$ cat src/rtl/mem_access_unit_pkg.sv
// Shared encodings for the MEM-stage access unit: request sizes, FSM states, lane selection.
package mem_pkg;

  localparam logic [1:0] SZ_BYTE = 2'b00;
  localparam logic [1:0] SZ_HALF = 2'b01;
  localparam logic [1:0] SZ_WORD = 2'b10;
  localparam logic [1:0] SZ_ILL  = 2'b11;

  localparam int LANE_W    = 8;
  localparam int NUM_LANES = 4;

  typedef enum logic [2:0] {
    IDLE = 3'd0,
    RD   = 3'd1,
    WR   = 3'd2,
    RESP = 3'd3,
    ERR  = 3'd4
  } state_e;

  // Big-endian: byte offset 0 lives in bits [31:24], so the LSB position is (3 - off) * 8.
  function automatic logic [4:0] lane_shift(input logic [1:0] off);
    return {~off, 3'b000};
  endfunction

endpackage

$ cat src/rtl/mem_access_unit_if.sv
// Request/response and DataMemory signals of the MEM-stage access unit.
interface mem_access_unit_if #(
  parameter int ADDR_W = 32,
  parameter int DATA_W = 32
);
  logic              req_valid;
  logic              req_write;
  logic [1:0]        req_size;
  logic              req_unsigned;
  logic [ADDR_W-1:0] req_addr;
  logic [DATA_W-1:0] req_wdata;
  logic              stall;
  logic              done;
  logic              load_valid;
  logic [DATA_W-1:0] load_data;
  logic              misaligned;
  logic              mem_MemWrite;
  logic              mem_MemRead;
  logic [ADDR_W-1:0] mem_address;
  logic [DATA_W-1:0] mem_write_data;
  logic [DATA_W-1:0] mem_read_data;

  modport slave (
    input  req_valid, req_write, req_size, req_unsigned, req_addr, req_wdata, mem_read_data,
    output stall, done, load_valid, load_data, misaligned,
           mem_MemWrite, mem_MemRead, mem_address, mem_write_data
  );

  modport master (
    output req_valid, req_write, req_size, req_unsigned, req_addr, req_wdata, mem_read_data,
    input  stall, done, load_valid, load_data, misaligned,
           mem_MemWrite, mem_MemRead, mem_address, mem_write_data
  );
endinterface

$ cat src/rtl/mem_access_unit_byte_lane.sv
// Combinational lane logic: extracts/extends a load lane and merges a store lane into a word.
module byte_lane_unit
  import mem_pkg::*;
(
  input  logic [31:0] word_i,
  input  logic [1:0]  offset_i,
  input  logic [1:0]  size_i,
  input  logic        unsigned_i,
  input  logic [31:0] store_i,
  output logic [31:0] load_o,
  output logic [31:0] merged_o
);

  logic [4:0]  byte_sh;
  logic [4:0]  half_sh;
  logic [7:0]  byte_v;
  logic [15:0] half_v;

  assign byte_sh = lane_shift(offset_i);
  assign half_sh = lane_shift({offset_i[1], 1'b1});
  assign byte_v  = word_i[byte_sh +: LANE_W];
  assign half_v  = word_i[half_sh +: 2*LANE_W];

  always_comb begin
    load_o   = word_i;
    merged_o = store_i;
    case (size_i)
      SZ_BYTE: begin
        load_o   = {{24{~unsigned_i & byte_v[7]}}, byte_v};
        merged_o = word_i;
        merged_o[byte_sh +: LANE_W] = store_i[7:0];
      end
      SZ_HALF: begin
        load_o   = {{16{~unsigned_i & half_v[15]}}, half_v};
        merged_o = word_i;
        merged_o[half_sh +: 2*LANE_W] = store_i[15:0];
      end
      default: ;
    endcase
  end

endmodule

$ cat src/rtl/mem_access_unit.sv
// MEM-stage load/store sequencer: word store 1 cycle, loads and sub-word stores (RMW) 2 cycles to done.
// No backpressure accepted; stall freezes the pipeline until the completing cycle, illegal requests never stall.
module mem_access_unit
  import mem_pkg::*;
#(
  parameter int ADDR_W = 32,
  parameter int DATA_W = 32
) (
  input logic              clk,
  input logic              reset,
  mem_access_unit_if.slave bus_io
);

  state_e            state_q, state_d;
  logic              write_q;
  logic [1:0]        size_q;
  logic              uns_q;
  logic [ADDR_W-1:0] addr_q;
  logic [DATA_W-1:0] wdata_q;
  logic [DATA_W-1:0] load_data_q;

  logic              req_bad;
  logic              accept;
  logic              rd_en, wr_en;
  logic              stall, done, load_valid, misaligned;
  logic [DATA_W-1:0] lane_load, lane_merged;

  always_comb begin
    req_bad = 1'b0;
    case (bus_io.req_size)
      SZ_HALF: req_bad = bus_io.req_addr[0];
      SZ_WORD: req_bad = |bus_io.req_addr[1:0];
      SZ_ILL:  req_bad = 1'b1;
      default: req_bad = 1'b0;
    endcase
  end

  assign accept = (state_q == IDLE) && bus_io.req_valid;

  always_comb begin
    state_d    = state_q;
    stall      = 1'b0;
    done       = 1'b0;
    load_valid = 1'b0;
    misaligned = 1'b0;
    rd_en      = 1'b0;
    wr_en      = 1'b0;
    case (state_q)
      IDLE: begin
        if (bus_io.req_valid) begin
          if (req_bad) begin
            state_d = ERR;
          end else begin
            stall   = 1'b1;
            state_d = (bus_io.req_write && bus_io.req_size == SZ_WORD) ? WR : RD;
          end
        end
      end
      RD: begin
        rd_en   = 1'b1;
        stall   = 1'b1;
        state_d = write_q ? WR : RESP;
      end
      WR: begin
        wr_en   = 1'b1;
        done    = 1'b1;
        state_d = IDLE;
      end
      RESP: begin
        load_valid = 1'b1;
        done       = 1'b1;
        state_d    = IDLE;
      end
      ERR: begin
        misaligned = 1'b1;
        state_d    = IDLE;
      end
      default: state_d = IDLE;
    endcase
  end

  always_ff @(posedge clk) begin
    if (reset) begin
      state_q     <= IDLE;
      write_q     <= 1'b0;
      size_q      <= SZ_BYTE;
      uns_q       <= 1'b0;
      addr_q      <= '0;
      wdata_q     <= '0;
      load_data_q <= '0;
    end else begin
      state_q <= state_d;
      if (accept) begin
        write_q <= bus_io.req_write;
        size_q  <= bus_io.req_size;
        uns_q   <= bus_io.req_unsigned;
        addr_q  <= bus_io.req_addr;
        wdata_q <= bus_io.req_wdata;
      end
      // The read word is consumed at the end of RD: merged for stores, extended for loads.
      if (state_q == RD) begin
        if (write_q) wdata_q <= lane_merged;
        else         load_data_q <= lane_load;
      end
    end
  end

  byte_lane_unit u_lane (
    .word_i     (bus_io.mem_read_data),
    .offset_i   (addr_q[1:0]),
    .size_i     (size_q),
    .unsigned_i (uns_q),
    .store_i    (wdata_q),
    .load_o     (lane_load),
    .merged_o   (lane_merged)
  );

  assign bus_io.stall          = stall;
  assign bus_io.done           = done;
  assign bus_io.load_valid     = load_valid;
  assign bus_io.load_data      = load_data_q;
  assign bus_io.misaligned     = misaligned;
  assign bus_io.mem_MemRead    = rd_en;
  assign bus_io.mem_MemWrite   = wr_en;
  assign bus_io.mem_address    = {addr_q[ADDR_W-1:2], 2'b00};
  assign bus_io.mem_write_data = wr_en ? wdata_q : '0;

endmodule

$ cat src/flat_wrapper.sv
// flat-port wrapper written by rule: the top's interface ports become plain ports
module mem_access_unit_flat import mem_pkg::*;
#(
  parameter int ADDR_W = 32,
  parameter int DATA_W = 32
)
  (clk, reset, bus_io_req_valid, bus_io_req_write, bus_io_req_size, bus_io_req_unsigned, bus_io_req_addr, bus_io_req_wdata, bus_io_mem_read_data, bus_io_stall, bus_io_done, bus_io_load_valid, bus_io_load_data, bus_io_misaligned, bus_io_mem_MemWrite, bus_io_mem_MemRead, bus_io_mem_address, bus_io_mem_write_data);
  mem_access_unit_if #(.ADDR_W(ADDR_W), .DATA_W(DATA_W)) bus_io_i ();
  input logic clk;
  input logic reset;
  input wire logic [$bits(bus_io_i.req_valid)-1:0] bus_io_req_valid;
  input wire logic [$bits(bus_io_i.req_write)-1:0] bus_io_req_write;
  input wire logic [$bits(bus_io_i.req_size)-1:0] bus_io_req_size;
  input wire logic [$bits(bus_io_i.req_unsigned)-1:0] bus_io_req_unsigned;
  input wire logic [$bits(bus_io_i.req_addr)-1:0] bus_io_req_addr;
  input wire logic [$bits(bus_io_i.req_wdata)-1:0] bus_io_req_wdata;
  input wire logic [$bits(bus_io_i.mem_read_data)-1:0] bus_io_mem_read_data;
  output wire logic [$bits(bus_io_i.stall)-1:0] bus_io_stall;
  output wire logic [$bits(bus_io_i.done)-1:0] bus_io_done;
  output wire logic [$bits(bus_io_i.load_valid)-1:0] bus_io_load_valid;
  output wire logic [$bits(bus_io_i.load_data)-1:0] bus_io_load_data;
  output wire logic [$bits(bus_io_i.misaligned)-1:0] bus_io_misaligned;
  output wire logic [$bits(bus_io_i.mem_MemWrite)-1:0] bus_io_mem_MemWrite;
  output wire logic [$bits(bus_io_i.mem_MemRead)-1:0] bus_io_mem_MemRead;
  output wire logic [$bits(bus_io_i.mem_address)-1:0] bus_io_mem_address;
  output wire logic [$bits(bus_io_i.mem_write_data)-1:0] bus_io_mem_write_data;
  assign bus_io_i.req_valid = bus_io_req_valid;
  assign bus_io_i.req_write = bus_io_req_write;
  assign bus_io_i.req_size = bus_io_req_size;
  assign bus_io_i.req_unsigned = bus_io_req_unsigned;
  assign bus_io_i.req_addr = bus_io_req_addr;
  assign bus_io_i.req_wdata = bus_io_req_wdata;
  assign bus_io_i.mem_read_data = bus_io_mem_read_data;
  assign bus_io_stall = bus_io_i.stall;
  assign bus_io_done = bus_io_i.done;
  assign bus_io_load_valid = bus_io_i.load_valid;
  assign bus_io_load_data = bus_io_i.load_data;
  assign bus_io_misaligned = bus_io_i.misaligned;
  assign bus_io_mem_MemWrite = bus_io_i.mem_MemWrite;
  assign bus_io_mem_MemRead = bus_io_i.mem_MemRead;
  assign bus_io_mem_address = bus_io_i.mem_address;
  assign bus_io_mem_write_data = bus_io_i.mem_write_data;
  mem_access_unit #(.ADDR_W(ADDR_W), .DATA_W(DATA_W)) u_core (.clk(clk), .reset(reset), .bus_io(bus_io_i));
endmodule
$ cat config.mk
export PLATFORM = asap7
export DESIGN_NAME = mem_access_unit_flat
export DESIGN_NICKNAME = d
export VERILOG_FILES = /design/src/rtl/mem_access_unit_pkg.sv /design/src/rtl/mem_access_unit_if.sv /design/src/rtl/mem_access_unit_byte_lane.sv /design/src/rtl/mem_access_unit.sv /design/src/flat_wrapper.sv
export SDC_FILE = /design/constraint.sdc
export NUM_CORES = 1
export LEC_CHECK = 0
export BUFFER_PORTS_ARGS = -buffer_cell BUFx4_ASAP7_75t_R
export CAP_MARGIN = 20
export CORE_MARGIN = 1.2
export CORE_UTILIZATION = 57
export CORNER = TC
export DETAILED_ROUTE_END_ITERATION = 7
export PLACE_DENSITY = 0.87
export SLEW_MARGIN = 20
export SYNTH_ARGS = -nofsm -noshare
export SYNTH_HDL_FRONTEND = slang
export SYNTH_SLANG_ARGS = --single-unit
export TNS_END_PERCENT = 1
$ cat constraint.sdc
# times in ps, capacitances in fF
create_clock -name clk -period 770 [get_ports clk]
set_clock_uncertainty 20 [all_clocks]
set_input_delay 77 -clock clk [delete_from_list [all_inputs] [get_ports clk]]
set_output_delay 77 -clock clk [all_outputs]
set_load 10 [all_outputs]
Word-level counts from Yosys, hierarchy flattened
Index checks and enable logic that the tools add are counted.
{"block": "classes", "muxes": 22, "n_bitwise": 6, "shifts": 6, "eq_ne": 10, "reduce_logical": 7, "addsub": 2}
{"cell": "two-way mux 32 bit", "n": 4}
{"cell": "case mux 32 bit (2 select lines)", "n": 2}
{"cell": "bitwise mux 32 bit", "n": 2}
{"cell": "variable shift 16 x 7 -> 32 bit (first input constant)", "n": 1}
{"cell": "variable shift 8 x 7 -> 32 bit (first input constant)", "n": 1}
{"cell": "indexed part select 16 x 7 -> 32 bit", "n": 1}
{"cell": "indexed part select 32 x 6 -> 16 bit", "n": 1}
{"cell": "indexed part select 32 x 6 -> 8 bit", "n": 1}
{"cell": "indexed part select 8 x 7 -> 32 bit", "n": 1}
{"cell": "negation 5 -> 7 bit", "n": 2}
{"cell": "two-way mux 1 bit", "n": 8}
{"cell": "== test 3 x 2 -> 1 bit (second input constant)", "n": 2}
{"cell": "two-way mux 3 bit", "n": 2}
{"cell": "case mux 3 bit (2 select lines)", "n": 1}
{"cell": "== test 2 x 1 -> 1 bit (second input constant)", "n": 2}
{"cell": "== test 2 bit (second input constant)", "n": 2}
{"cell": "!= test 4 bit (second input constant)", "n": 1}
{"cell": "inverter 2 bit", "n": 2}
{"cell": "OR reduction 2 bit", "n": 2}
{"cell": "== test 3 x 1 -> 1 bit (second input constant)", "n": 1}
{"cell": "== test 3 bit (second input constant)", "n": 1}
{"cell": "logical NOT 3 bit", "n": 1}
{"cell": "case mux 1 bit (3 select lines)", "n": 1}
{"cell": "bitwise AND 1 bit", "n": 2}
{"cell": "7 further kinds", "n": 9}
{"block": "word_totals", "word_cells": 60, "out_inout_bits": 102, "ff_bits": 103, "in_bits": 103}

Logic depth before layout (Yosys ltp)
Gate-level depths: netlist of run 1.
{"block": "depth", "word_depth": 7, "ltp_mapped": 7, "mapped_depth_nobuf": 5}

Cells and area by module
Synthesis of run 1 repeated with hierarchy kept, for this count alone.
{"block": "unflattened", "cells_unflattened": 789, "hier_area_um2": 92.452}
{"module": "mem_access_unit", "cells_each": 581, "instances": 1, "area_each_um2": 71.690, "seq_area_each_um2": 30.035}
{"module": "byte_lane_unit", "cells_each": 208, "instances": 1, "area_each_um2": 20.762, "seq_area_each_um2": 0.000}

Least setup slack after synthesis of run 1
OpenSTA, ideal clock, no wires.
{"block": "synth_timing", "kind": "register to output", "start": "register u_core.state_q[0]", "end": "output port bus_io_mem_write_data[10]", "setup_slack_ps": 420.2, "arrival_ps": 252.8, "n_path_buf": 3, "stages_incl_launch_ff": 7, "required_time_ps": 673.0, "cell_sequence": "DFFHQNx1 > BUFx2 > INVx1 > OR3x1 > BUFx2 > BUFx2 > NOR2x1"}
{"block": "synth_via", "elab_chain_len": 3}
{"item": "from (decl)", "line_no": "mem_access_unit.sv:14", "rtl": "state_e state_q, state_d;"}
{"item": "from (signal assigned)", "line_no": "mem_access_unit.sv:92", "rtl": "state_q <= state_d;"}
{"item": "== test 3 x 2 -> 1 bit", "line_no": "mem_access_unit.sv:48", "rtl": "case (state_q)"}
{"item": "two-way mux 1 bit", "line_no": "mem_access_unit.sv:48"}
{"item": "two-way mux 32 bit", "line_no": "mem_access_unit.sv:126", "rtl": "assign bus_io.mem_write_data = wr_en ? wdata_q : '0;"}
{"item": "to (decl)", "line_no": "flat_wrapper.sv:26", "rtl": "output wire logic [$bits(bus_io_i.mem_write_data)-1:0] bus_io_mem_write_data;"}
Every way passes these cells.

Final worst setup path of run 1
{"block": "layout_timing", "start": "register u_core.state_q[0]", "end": "output port bus_io_stall"}
{"block": "layout_via", "elab_chain_len": 2, "elab_cells_between_ends": 3, "cone_classes": "eq/ne: 1; mux: 1; reduce/logical: 1"}
{"item": "== test 3 x 1 -> 1 bit / logical NOT 3 bit (equally long branches)", "line_no": "mem_access_unit.sv:48"}
{"item": "case mux 1 bit (2 select lines) *", "line_no": "mem_access_unit.sv:48"}
{"item": "to (decl)", "line_no": "flat_wrapper.sv:18", "rtl": "output wire logic [$bits(bus_io_i.stall)-1:0] bus_io_stall;"}
Every way passes the cells marked *; elsewhere a longest branch is shown, timed or not.

==> results of run 1 <==
[final cells by class]
class,instances,area [um2]
Clock buffer,13,1.75
Clock inverter,3,0.248
Fill cell,719,39.6
Inverter,97,4.26
Multi-Input combinational cell,403,45.4
Sequential cell,103,30.0
Tap cell,88,2.57
Tie cell,2,0.0875
Timing Repair Buffer,207,21.1
[cell usage in the layout, fill, tap and decap left out, types with 11 or more instances in the layout]
cell      instances
AND2x2           18
AND3x1           15
AO21x1           28
AO221x1          13
AO32x1           11
AOI21x1          18
AOI221x1         29
BUFx4           211
DFFHQNx1        103
INVx1            96
NAND2x1          46
NOR2x1           36
OA211x2          61
OA21x2           28
OR2x2            35
[power by group through the flow]
stage	clock, mW	sequential, mW	combinational (mW)
after CTS	0.0982	0.195	0.172
after floorplan	0	0.197	0.139
final	0.0977	0.196	0.172
after detailed placement	0	0.202	0.171
after global routing	0.103	0.196	0.178
after global placement	0	0.202	0.170
[per-stage QoR]
| stage | setup WS, ps | instance area (um2) | util (%) | power, mW |
|---|---|---|---|---|
| 2_1_floorplan | 420 | 86.2 | - | 0.337 |
| 3_3_place_gp | 313 | 103 | 71.3 | 0.371 |
| 3_5_place_dp | 295 | 103 | 71.3 | 0.373 |
| 4_1_cts | 259 | 105 | 72.7 | 0.466 |
| 5_1_grt | 242 | 105 | 72.7 | 0.477 |
| 6_report | 256 | 105 | 72.7 | 0.466 |
[cells by family (layout without fill, tap and decap cells)]
kind of cell,count (synthesis),count (layout),share of synthesized area (%)
buffers and inverters,183,320,12.5
AND/OR/NAND/NOR,170,170,17.5
AO/OA/AOI/OAI,233,233,35.1
flip-flops,103,103,34.9
other,1,2,0.0508
[synthesized netlist by cell type (all sizes together)]
cell    instances
OA31            3
OAI21           9
AO21           28
OR2            35
AOI22          10
NOR2           36
BUF            86
NAND2          46
AOI211          2
AO32           11
OR3            10
AOI221         29
AO221          13
AND4            4
OR4             3
AO22           10
AO222           7
AOI21          18
DFFHQN        103
OA21           28
INV            97
AND3           16
TIELO           1
OA22            1
AND2           20
OA211          61
OAI22           3
[state kept, by name, summed over array words and instances (netlist names)]
name,cells
u_core.addr_q,32
u_core.write_q,1
u_core.bus_io.load_data,32
u_core.size_q,2
u_core.wdata_q,32
u_core.uns_q,1
u_core.state_q,3
[tightest hold or removal path: stages]
cell     delay (ps)
BUFx4            22
AOI22x1          10
OAI22x1           9
[layer usage]
metal  track usage (%)  part of all wire, %
M4                4.71                   14
M6                   0                    0
M2                26.6                   34
M5                5.03                  7.0
M3                23.8                   46
M7                   0                    0
[final timing paths]
check,startpoint,endpoint,slack [ps],depth (start not counted)
max,u_core.state_q[0]$_SDFFE_PP0P_,bus_io_stall,256,4
max reg2reg,u_core.addr_q[1]$_SDFFE_PP0P_,u_core.bus_io.load_data[18]$_SDFFE_PP0P_,278,6
min,bus_io_req_wdata[7],u_core.wdata_q[7]$_SDFFE_PP0P_,15,3
min reg2reg,u_core.bus_io.load_data[16]$_SDFFE_PP0P_,u_core.bus_io.load_data[16]$_SDFFE_PP0P_,42,1
==> qor.txt, run 1 <==
Final Hold Slack: 15.2 ps
initial core utilization: 59.4%
Tot GR Track Use: 12.3%
Setup CP Type: register to output pin
Num CTS Buffers: 9
M3 wire len: 1010 um
DR pass1 iterations: 4
first-pass GRT wire length: 3380 um
post-synthesis cell count: 690
max incr delay on CP: 99 ps
Final ANT Viol Nets: 0
Yosys warnings: 1
H-Tree Depth: 3
leakage power total: 96.9 nW
sequential power share: 42.0%
Max-Cap Viols: 0
wire length on M4: 306 um
Gate power share: 37.0%
Sw Ratio: 35.8%
hold_buf cts: 0
Detail Placement HPWL: 1710 um
FMAX: 1.94 GHz
I/O Buffers: 202
Cell variety after synth: 32
average wire per cell in the routed design: 2.42 um
Net Sw Power: 0.167 mW
CP top delay family: simple AND/OR/NAND/NOR gates
sequential fraction of the synthesis area: 34.9%
Hold Violations, Final: 0
post-CTS setup buffer count: 0
Residual DRC: 0
Slew Viols, Final: 0
Longest Clk Path Bufs: 2
area leader, netlist: DFFHQNx1
cell breakdown of the critical path: AND3x2 -> AND2x2 -> AO21x1 -> BUFx4
Placer Congestion: 0.602
# IOs: 205
post_cts resized: 0
CTS sink count: 103
final non-filler cell total: 916
die width: 14.7 um
Power Dens Cells: 4420 nW/um2
Cell Area, Synth: 86.2 um2
# diodes: 0
share of cells above drive strength 1: 45.9%
Tmin final: 514 ps
CP arrival: 417 ps
WL final: 2210 um
worst slew pin tran: 233 ps
crit start category: register
die area: 216 um2
Clock Root Buffer: BUFx4
Die Ht: 14.7 um
required time at the worst-slack endpoint: 673 ps
overflow left after global routing: 0
flops & latches, synth: 103
Critical Path Sink Type: output pin
Worst-path clk slew: 29 ps
via count: 7008
nets@finish: 926
wl on M2: 744 um
Finish-stage setup viols: 0
WP buf/inv: 1
P&R area growth vs syn: 22.3%
via count normalized by instance count: 7.65
Max IR drop VDD: 1600 uV
number of global-route vias before repair: 6532
CP max FO: 55
clock share of power: 21.0%
Pint: 0.299 mW
initial DRC count: 193
Post-Route Setup TNS: 0 ps
maximum number of pins on one net before global-route repair: 56
CTS tree: done
synth top area cells: DFFHQNx1, OA211x2, AOI221x1
crit share post-route: 66.8%
Hold Path Class: input port to register
slew margin rel.: 27.2%
clock latency on the worst-skew pair: 67 ps
average instance area after synthesis: 0.125 um2
core area: 145 um2
CP max stage cell: AND2x2
top cell type's share of synthesized area: 34.9%
unrepaired setup endpoints after global routing: false
FP Rows: 44
status: finished clean
placed instance count: 900
Power figures use the tool's default switching activity.
==> run 2: changes to the inputs <==
--- a/config.mk
+++ b/config.mk
@@ -5,13 +5,14 @@
 export SDC_FILE = /design/constraint.sdc
 export NUM_CORES = 1
 export LEC_CHECK = 0
+export ABC_AREA = 1
 export BUFFER_PORTS_ARGS = -buffer_cell BUFx4_ASAP7_75t_R
 export CAP_MARGIN = 20
 export CORE_MARGIN = 1.2
-export CORE_UTILIZATION = 57
+export CORE_UTILIZATION = 49
 export CORNER = TC
 export DETAILED_ROUTE_END_ITERATION = 7
-export PLACE_DENSITY = 0.87
+export PLACE_DENSITY = 0.78
 export SLEW_MARGIN = 20
 export SYNTH_ARGS = -nofsm -noshare
 export SYNTH_HDL_FRONTEND = slang
==> constraint.sdc (replaced) <==
# times in ps, capacitances in fF
create_clock -name clk -period 430 [get_ports clk]
set_clock_uncertainty 20 [all_clocks]
set_input_delay 43 -clock clk [delete_from_list [all_inputs] [get_ports clk]]
set_output_delay 43 -clock clk [all_outputs]
set_load 10 [all_outputs]
==> run 2 against run 1 <==
Effect of this change:
- clock power increased by 98%
- combinational power increased by 110%
- sequential power increased by 73%
- global-route usage decreased by 0.96 points
- register-to-register slack got worse by 220 ps
- synthesized area increased by 16%
- critical path type unchanged
- highest routed layer unchanged
==> qor.txt, run 2 <==
nets@finish: 1241
Critical Path Sink Type: output pin
crit start category: register
WHS Path Cells: 5
number of global-route vias before repair: 7971
Max IR drop VDD: 2300 uV
most common cell after layout, fill and taps aside: BUFx4
Residual DRC: 0
initial DRC count: 160
share of cells above drive strength 1: 40.2%
CP max FO: 51
status: finished clean
FMAX: 2.49 GHz
Yosys warnings: 1
# diodes: 0
clock latency on the worst-skew pair: 67 ps
maximum number of pins on one net before global-route repair: 58
die width: 16.7 um
Cell variety after synth: 26
worst slack, placed: 66.0 ps
core area: 199 um2
Reg2Reg Depth: 5
CTS sink count: 103
XOR/XNOR Fraction of Synth Area: 0%
top cell type's share of synthesized area: 30.0%
ys async rst share: 0%
Tmin final: 402 ps
Max-Cap Viols: 0
post-synthesis simple-gate area fraction: 22.1%
initial core utilization: 50.2%
flops & latches, synth: 103
required time at the worst-slack endpoint: 367 ps
Clock Root Buffer: BUFx4
Finish-stage setup viols: 0
most numerous cell in the Yosys netlist: INVx1
Detail Placement HPWL: 2030 um
# IOs: 205
Final WS setup: 27.9 ps
crit share post-route: 93.5%
H-Tree Depth: 3
I/O Buffers: 202
Setup CP Type: register to output pin
die area: 279 um2
sequential fraction of the synthesis area: 30.0%
first-pass GRT wire length: 4060 um
unrepaired setup endpoints after global routing: false
Hold Path Class: input port to register
leakage power total: 122 nW
DR pass1 iterations: 4
synth top area cells: DFFHQNx1, AOI21x1, OA21x2
CTS tree: done
Hold Violations, Final: 0
Area after DPL: 119 um2
area leader, netlist: DFFHQNx1
Slew Viols, Final: 0
Tot GR Track Use: 11.3%
Placer Congestion: 0.598
WL final: 2650 um
Final Hold Slack: 3.30 ps
Post-Route Setup TNS: 0 ps
average wire per cell in the routed design: 2.12 um
Synth Flop Type: DFFHQNx1
Power Dens Cells: 6980 nW/um2
average instance area after synthesis: 0.113 um2
Num CTS Buffers: 9
most frequent cells in the layout: BUFx4, INVx1, BUFx2
Cell Area, Synth: 100 um2
Compound-Gate Fraction of Synth Area: 35.2%
Longest Clk Path Bufs: 2
via count: 8553
post-layout instance area: 129 um2
Worst-path clk slew: 31 ps
CP arrival: 339 ps
FP Rows: 52
adder-cell area share of the yosys netlist: 0%
worst slew pin tran: 164 ps
P&R area growth vs syn: 28.9%
overflow left after global routing: 0
via count normalized by instance count: 6.86
main combinational cell family by area after synthesis: compound AO/OA/AOI/OAI gates
Synth top cells by count: INVx1, DFFHQNx1, OA21x2
Final ANT Viol Nets: 0
Die Ht: 16.7 um
slew margin rel.: 48.7%
post-synthesis cell count: 889
-- run 2: power by group --
part           leakage [nW]  internal (mW)  switching [mW]
Sequential             23.1          0.321          0.0192
Combinational          95.5          0.144           0.224
Clock                  2.93         0.0936          0.0997
-- run 2: logic make-up (layout without fill, tap and decap cells) --
group	count (synthesis)	in the layout
AND/OR/NAND/NOR	243	243
other	1	2
buffers and inverters	222	475
flip-flops	103	103
AO/OA/AOI/OAI	320	320
-- run 2: cell type report --
cell class	instances	area, um2
fill	1090	70.3
clock buffer	14	2.01
sequential	103	30.0
inverter	131	5.79
tap	104	3.03
multi-input combinational	563	57.4
tie	2	0.0875
clock inverter	2	0.394
timing repair buffer	328	30.4
-- run 2: final timing paths --
path	to	slack, ps	startpoint
worst max-delay path	bus_io_stall	28	u_core.state_q[0]$_SDFFE_PP0P_
worst min-delay path	u_core.wdata_q[10]$_SDFFE_PP0P_	3	bus_io_req_wdata[10]
worst max register to register	u_core.bus_io.load_data[22]$_SDFFE_PP0P_	61	u_core.state_q[0]$_SDFFE_PP0P_
worst min register to register	u_core.bus_io.load_data[26]$_SDFFE_PP0P_	46	u_core.bus_io.load_data[26]$_SDFFE_PP0P_
-- run 2: repair_timing --
| action | in CTS | in global routing |
|---|---|---|
| endpoints found under the hold margin | 79 | 1 |
| setup buffers | 0 | 0 |
| hold buffers | 102 | 1 |
| gates resized for setup | 0 | 0 |
-- run 2: layer usage --
| metal | GRT usage, % | wire length (um) | vias up |
|---|---|---|---|
| M5 | 4.14 | 135 | 0 |
| M4 | 2.31 | 224 | 152 |
| M2 | 25.4 | 979 | 4443 |
| M3 | 23.2 | 1310 | 587 |
| M1 | - | - | 3371 |
| M6 | 0 | 0 | 0 |
| M7 | 0 | 0 | - |
-- run 2: critical path, cell delays in order (launching register included) --
cell      delay, ps
DFFHQNx1         99
INVx2            24
NOR2x1           21
NAND2x1          26
BUFx6f           39
OAI21x1          15
BUFx4            38
-- run 2: through the flow --
step / util (%) / total power, mW / std cells
floorplan: - / 0.626 / 890
global placement: 59.7 / 0.698 / 1127
detailed placement: 59.8 / 0.701 / 1128
CTS: 64.7 / 0.900 / 1246
global route: 64.7 / 0.924 / 1247
finish: 64.7 / 0.901 / 1247
==> run 3: changes to the inputs <==
--- a/config.mk
+++ b/config.mk
@@ -5,14 +5,13 @@
 export SDC_FILE = /design/constraint.sdc
 export NUM_CORES = 1
 export LEC_CHECK = 0
-export ABC_AREA = 1
 export BUFFER_PORTS_ARGS = -buffer_cell BUFx4_ASAP7_75t_R
 export CAP_MARGIN = 20
 export CORE_MARGIN = 1.2
-export CORE_UTILIZATION = 49
+export CORE_UTILIZATION = 48
 export CORNER = TC
 export DETAILED_ROUTE_END_ITERATION = 7
-export PLACE_DENSITY = 0.78
+export PLACE_DENSITY = 0.79
 export SLEW_MARGIN = 20
 export SYNTH_ARGS = -nofsm -noshare
 export SYNTH_HDL_FRONTEND = slang
==> run 3 against run 2 <==
Effect of this change:
- sequential share of layout area is 4.0 points higher
- first-iteration DRC count rose by 17%
- register-to-register slack improved by 5 ps
- combinational power shrank 12%
- final cell count fell by 21%
- die area fell by 10%
- clock power decreased by 18%
- count of clock-buffer cells in the layout fell by 3
- largest power group is now registers
==> qor.txt, run 3 (synthesis results as in run 1) <==
most common cell after layout, fill and taps aside: BUFx4
crit share post-route: 95.2%
Slew Viols, Final: 0
worst reg2reg path startpoint: u_core.addr_q[1]$_SDFFE_PP0P_
number of global-route vias before repair: 6920
core area: 176 um2
Post-Route Setup TNS: 0 ps
Hold Path Class: input port to register
Detail Placement HPWL: 1780 um
Longest Clk Path Bufs: 2
slew margin rel.: 43.8%
P&R area growth vs syn: 27.7%
status: finished clean
initial core utilization: 48.8%
Worst-path clk slew: 31 ps
required time at the worst-slack endpoint: 367 ps
Hold Violations, Final: 0
via count normalized by instance count: 7.43
HP Start: bus_io_req_wdata[30]
WHS Path Cells: 4
Final ANT Viol Nets: 0
Hold Path Sink: u_core.wdata_q[30]$_SDFFE_PP0P_
FP Rows: 49
Power Dens Cells: 7550 nW/um2
Max-Cap Viols: 0
Placer Congestion: 0.591
DR pass1 iterations: 4
Tmin final: 409 ps
Fill cells: 908
I/O Buffers: 202
# diodes: 0
clock latency on the worst-skew pair: 68 ps
overflow left after global routing: 0
Clock Root Buffer: BUFx4
Finish-stage setup viols: 0
share of cells above drive strength 1: 49.7%
Die Ht: 15.8 um
most frequent cells in the layout: BUFx4, DFFHQNx1, INVx1
first-pass GRT wire length: 3600 um
WL final: 2360 um
H-Tree Depth: 3
worst slew pin tran: 180 ps
die width: 15.8 um
Reg2Reg Depth: 6
Reg2Reg Setup Slack: 66 ps
max incr delay on CP: 85 ps
FMAX: 2.44 GHz
# IOs: 205
Area after DPL: 104 um2
nets@finish: 986
CP arrival: 346 ps
maximum number of pins on one net before global-route repair: 46
leakage power total: 102 nW
cell breakdown of the critical path: INVx1 -> OR3x1 -> BUFx3 -> NOR2x1 -> BUFx4
via count: 7325
CP max FO: 33
die area: 250 um2
Num CTS Buffers: 9
initial DRC count: 187
crit start category: register
CTS sink count: 103
CP max stage cell: DFFHQNx2
FF-to-FF End: u_core.bus_io.load_data[22]$_SDFFE_PP0P_
Max IR drop VDD: 2750 uV
post-layout instance area: 110 um2
Tot Pwr: 0.830 mW
average wire per cell in the routed design: 2.39 um
Critical Path Sink Type: output pin
CTS tree: done
unrepaired setup endpoints after global routing: false
Residual DRC: 0
Setup CP Type: register to output pin
Tot GR Track Use: 11.4%
==> run 3: how the worst max path moves through the flow <==
stage	start	endpoint	depth (start not counted)	slack [ps]
final	u_core.state_q[0]$_SDFFE_PP0P_	bus_io_mem_write_data[1]	5	21
after global routing	u_core.state_q[0]$_SDFFE_PP0P_	bus_io_mem_write_data[27]	5	5
after CTS	u_core.state_q[0]$_SDFFE_PP0P_	bus_io_stall	4	7
after detailed placement	u_core.state_q[0]$_SDFFE_PP0P_	u_core.addr_q[3]$_SDFFE_PP0P_	4	63
after global placement	u_core.state_q[0]$_SDFFE_PP0P_	u_core.addr_q[8]$_SDFFE_PP0P_	4	71
after floorplan	u_core.state_q[0]$_SDFFE_PP0P_	bus_io_mem_write_data[10]	6	114
==> run 3: cell type report <==
class | count | area, um2 | share of cell area [%]
clock buffer | 11 | 1.24 | 1.13
tie | 2 | 0.0875 | 0.0795
clock inverter | 5 | 0.481 | 0.437
sequential | 103 | 30.0 | 27.3
timing repair buffer | 267 | 25.6 | 23.3
inverter | 97 | 4.26 | 3.87
tap | 98 | 2.86 | 2.60
multi-input combinational | 403 | 45.4 | 41.3
==> run 3: power breakdown <==
part	switching, mW	total, mW	internal (mW)
combinational	0.186	0.325	0.139
sequential	0.0222	0.346	0.324
clock	0.101	0.159	0.0587
total	0.309	0.830	0.521
==> run 3: what timing repair did <==
| item | CTS | global route |
|---|---|---|
| setup buffers | 0 | 0 |
| setup endpoints to repair | 0 | 25 |
| resized for setup | 0 | 2 |
| hold endpoints to repair | 41 | 3 |
| hold buffers | 50 | 3 |
==> run 3: routing by layer <==
metal | vias up | routed length (um) | GRT usage (%) | share of wire [%]
M7 | - | 0 | 0 | 0
M4 | 140 | 307 | 4.56 | 13
M1 | 2763 | - | - | -
M2 | 3795 | 780 | 23.3 | 33
M6 | 0 | 0 | 0 | 0
M5 | 4 | 151 | 4.49 | 6.4
M3 | 623 | 1120 | 23.1 | 47
==> run 3: critical path, delay by kind of cell, from the launching register on <==
family	cells	cell delay, ps
simple gates	2	48
buf+inv	3	130
flops	1	85
==> run 3: metrics by stage <==
step	cells	hold WS (ps)	util [%]	worst slack, ps
2_1_floorplan	691	28.5	-	114
3_3_place_gp	917	41.6	59.2	70.9
3_5_place_dp	917	40.5	59.2	63.5
4_1_cts	983	0.311	62.2	6.78
5_1_grt	986	0.0549	62.4	5.35
6_report	986	1.98	62.4	20.6
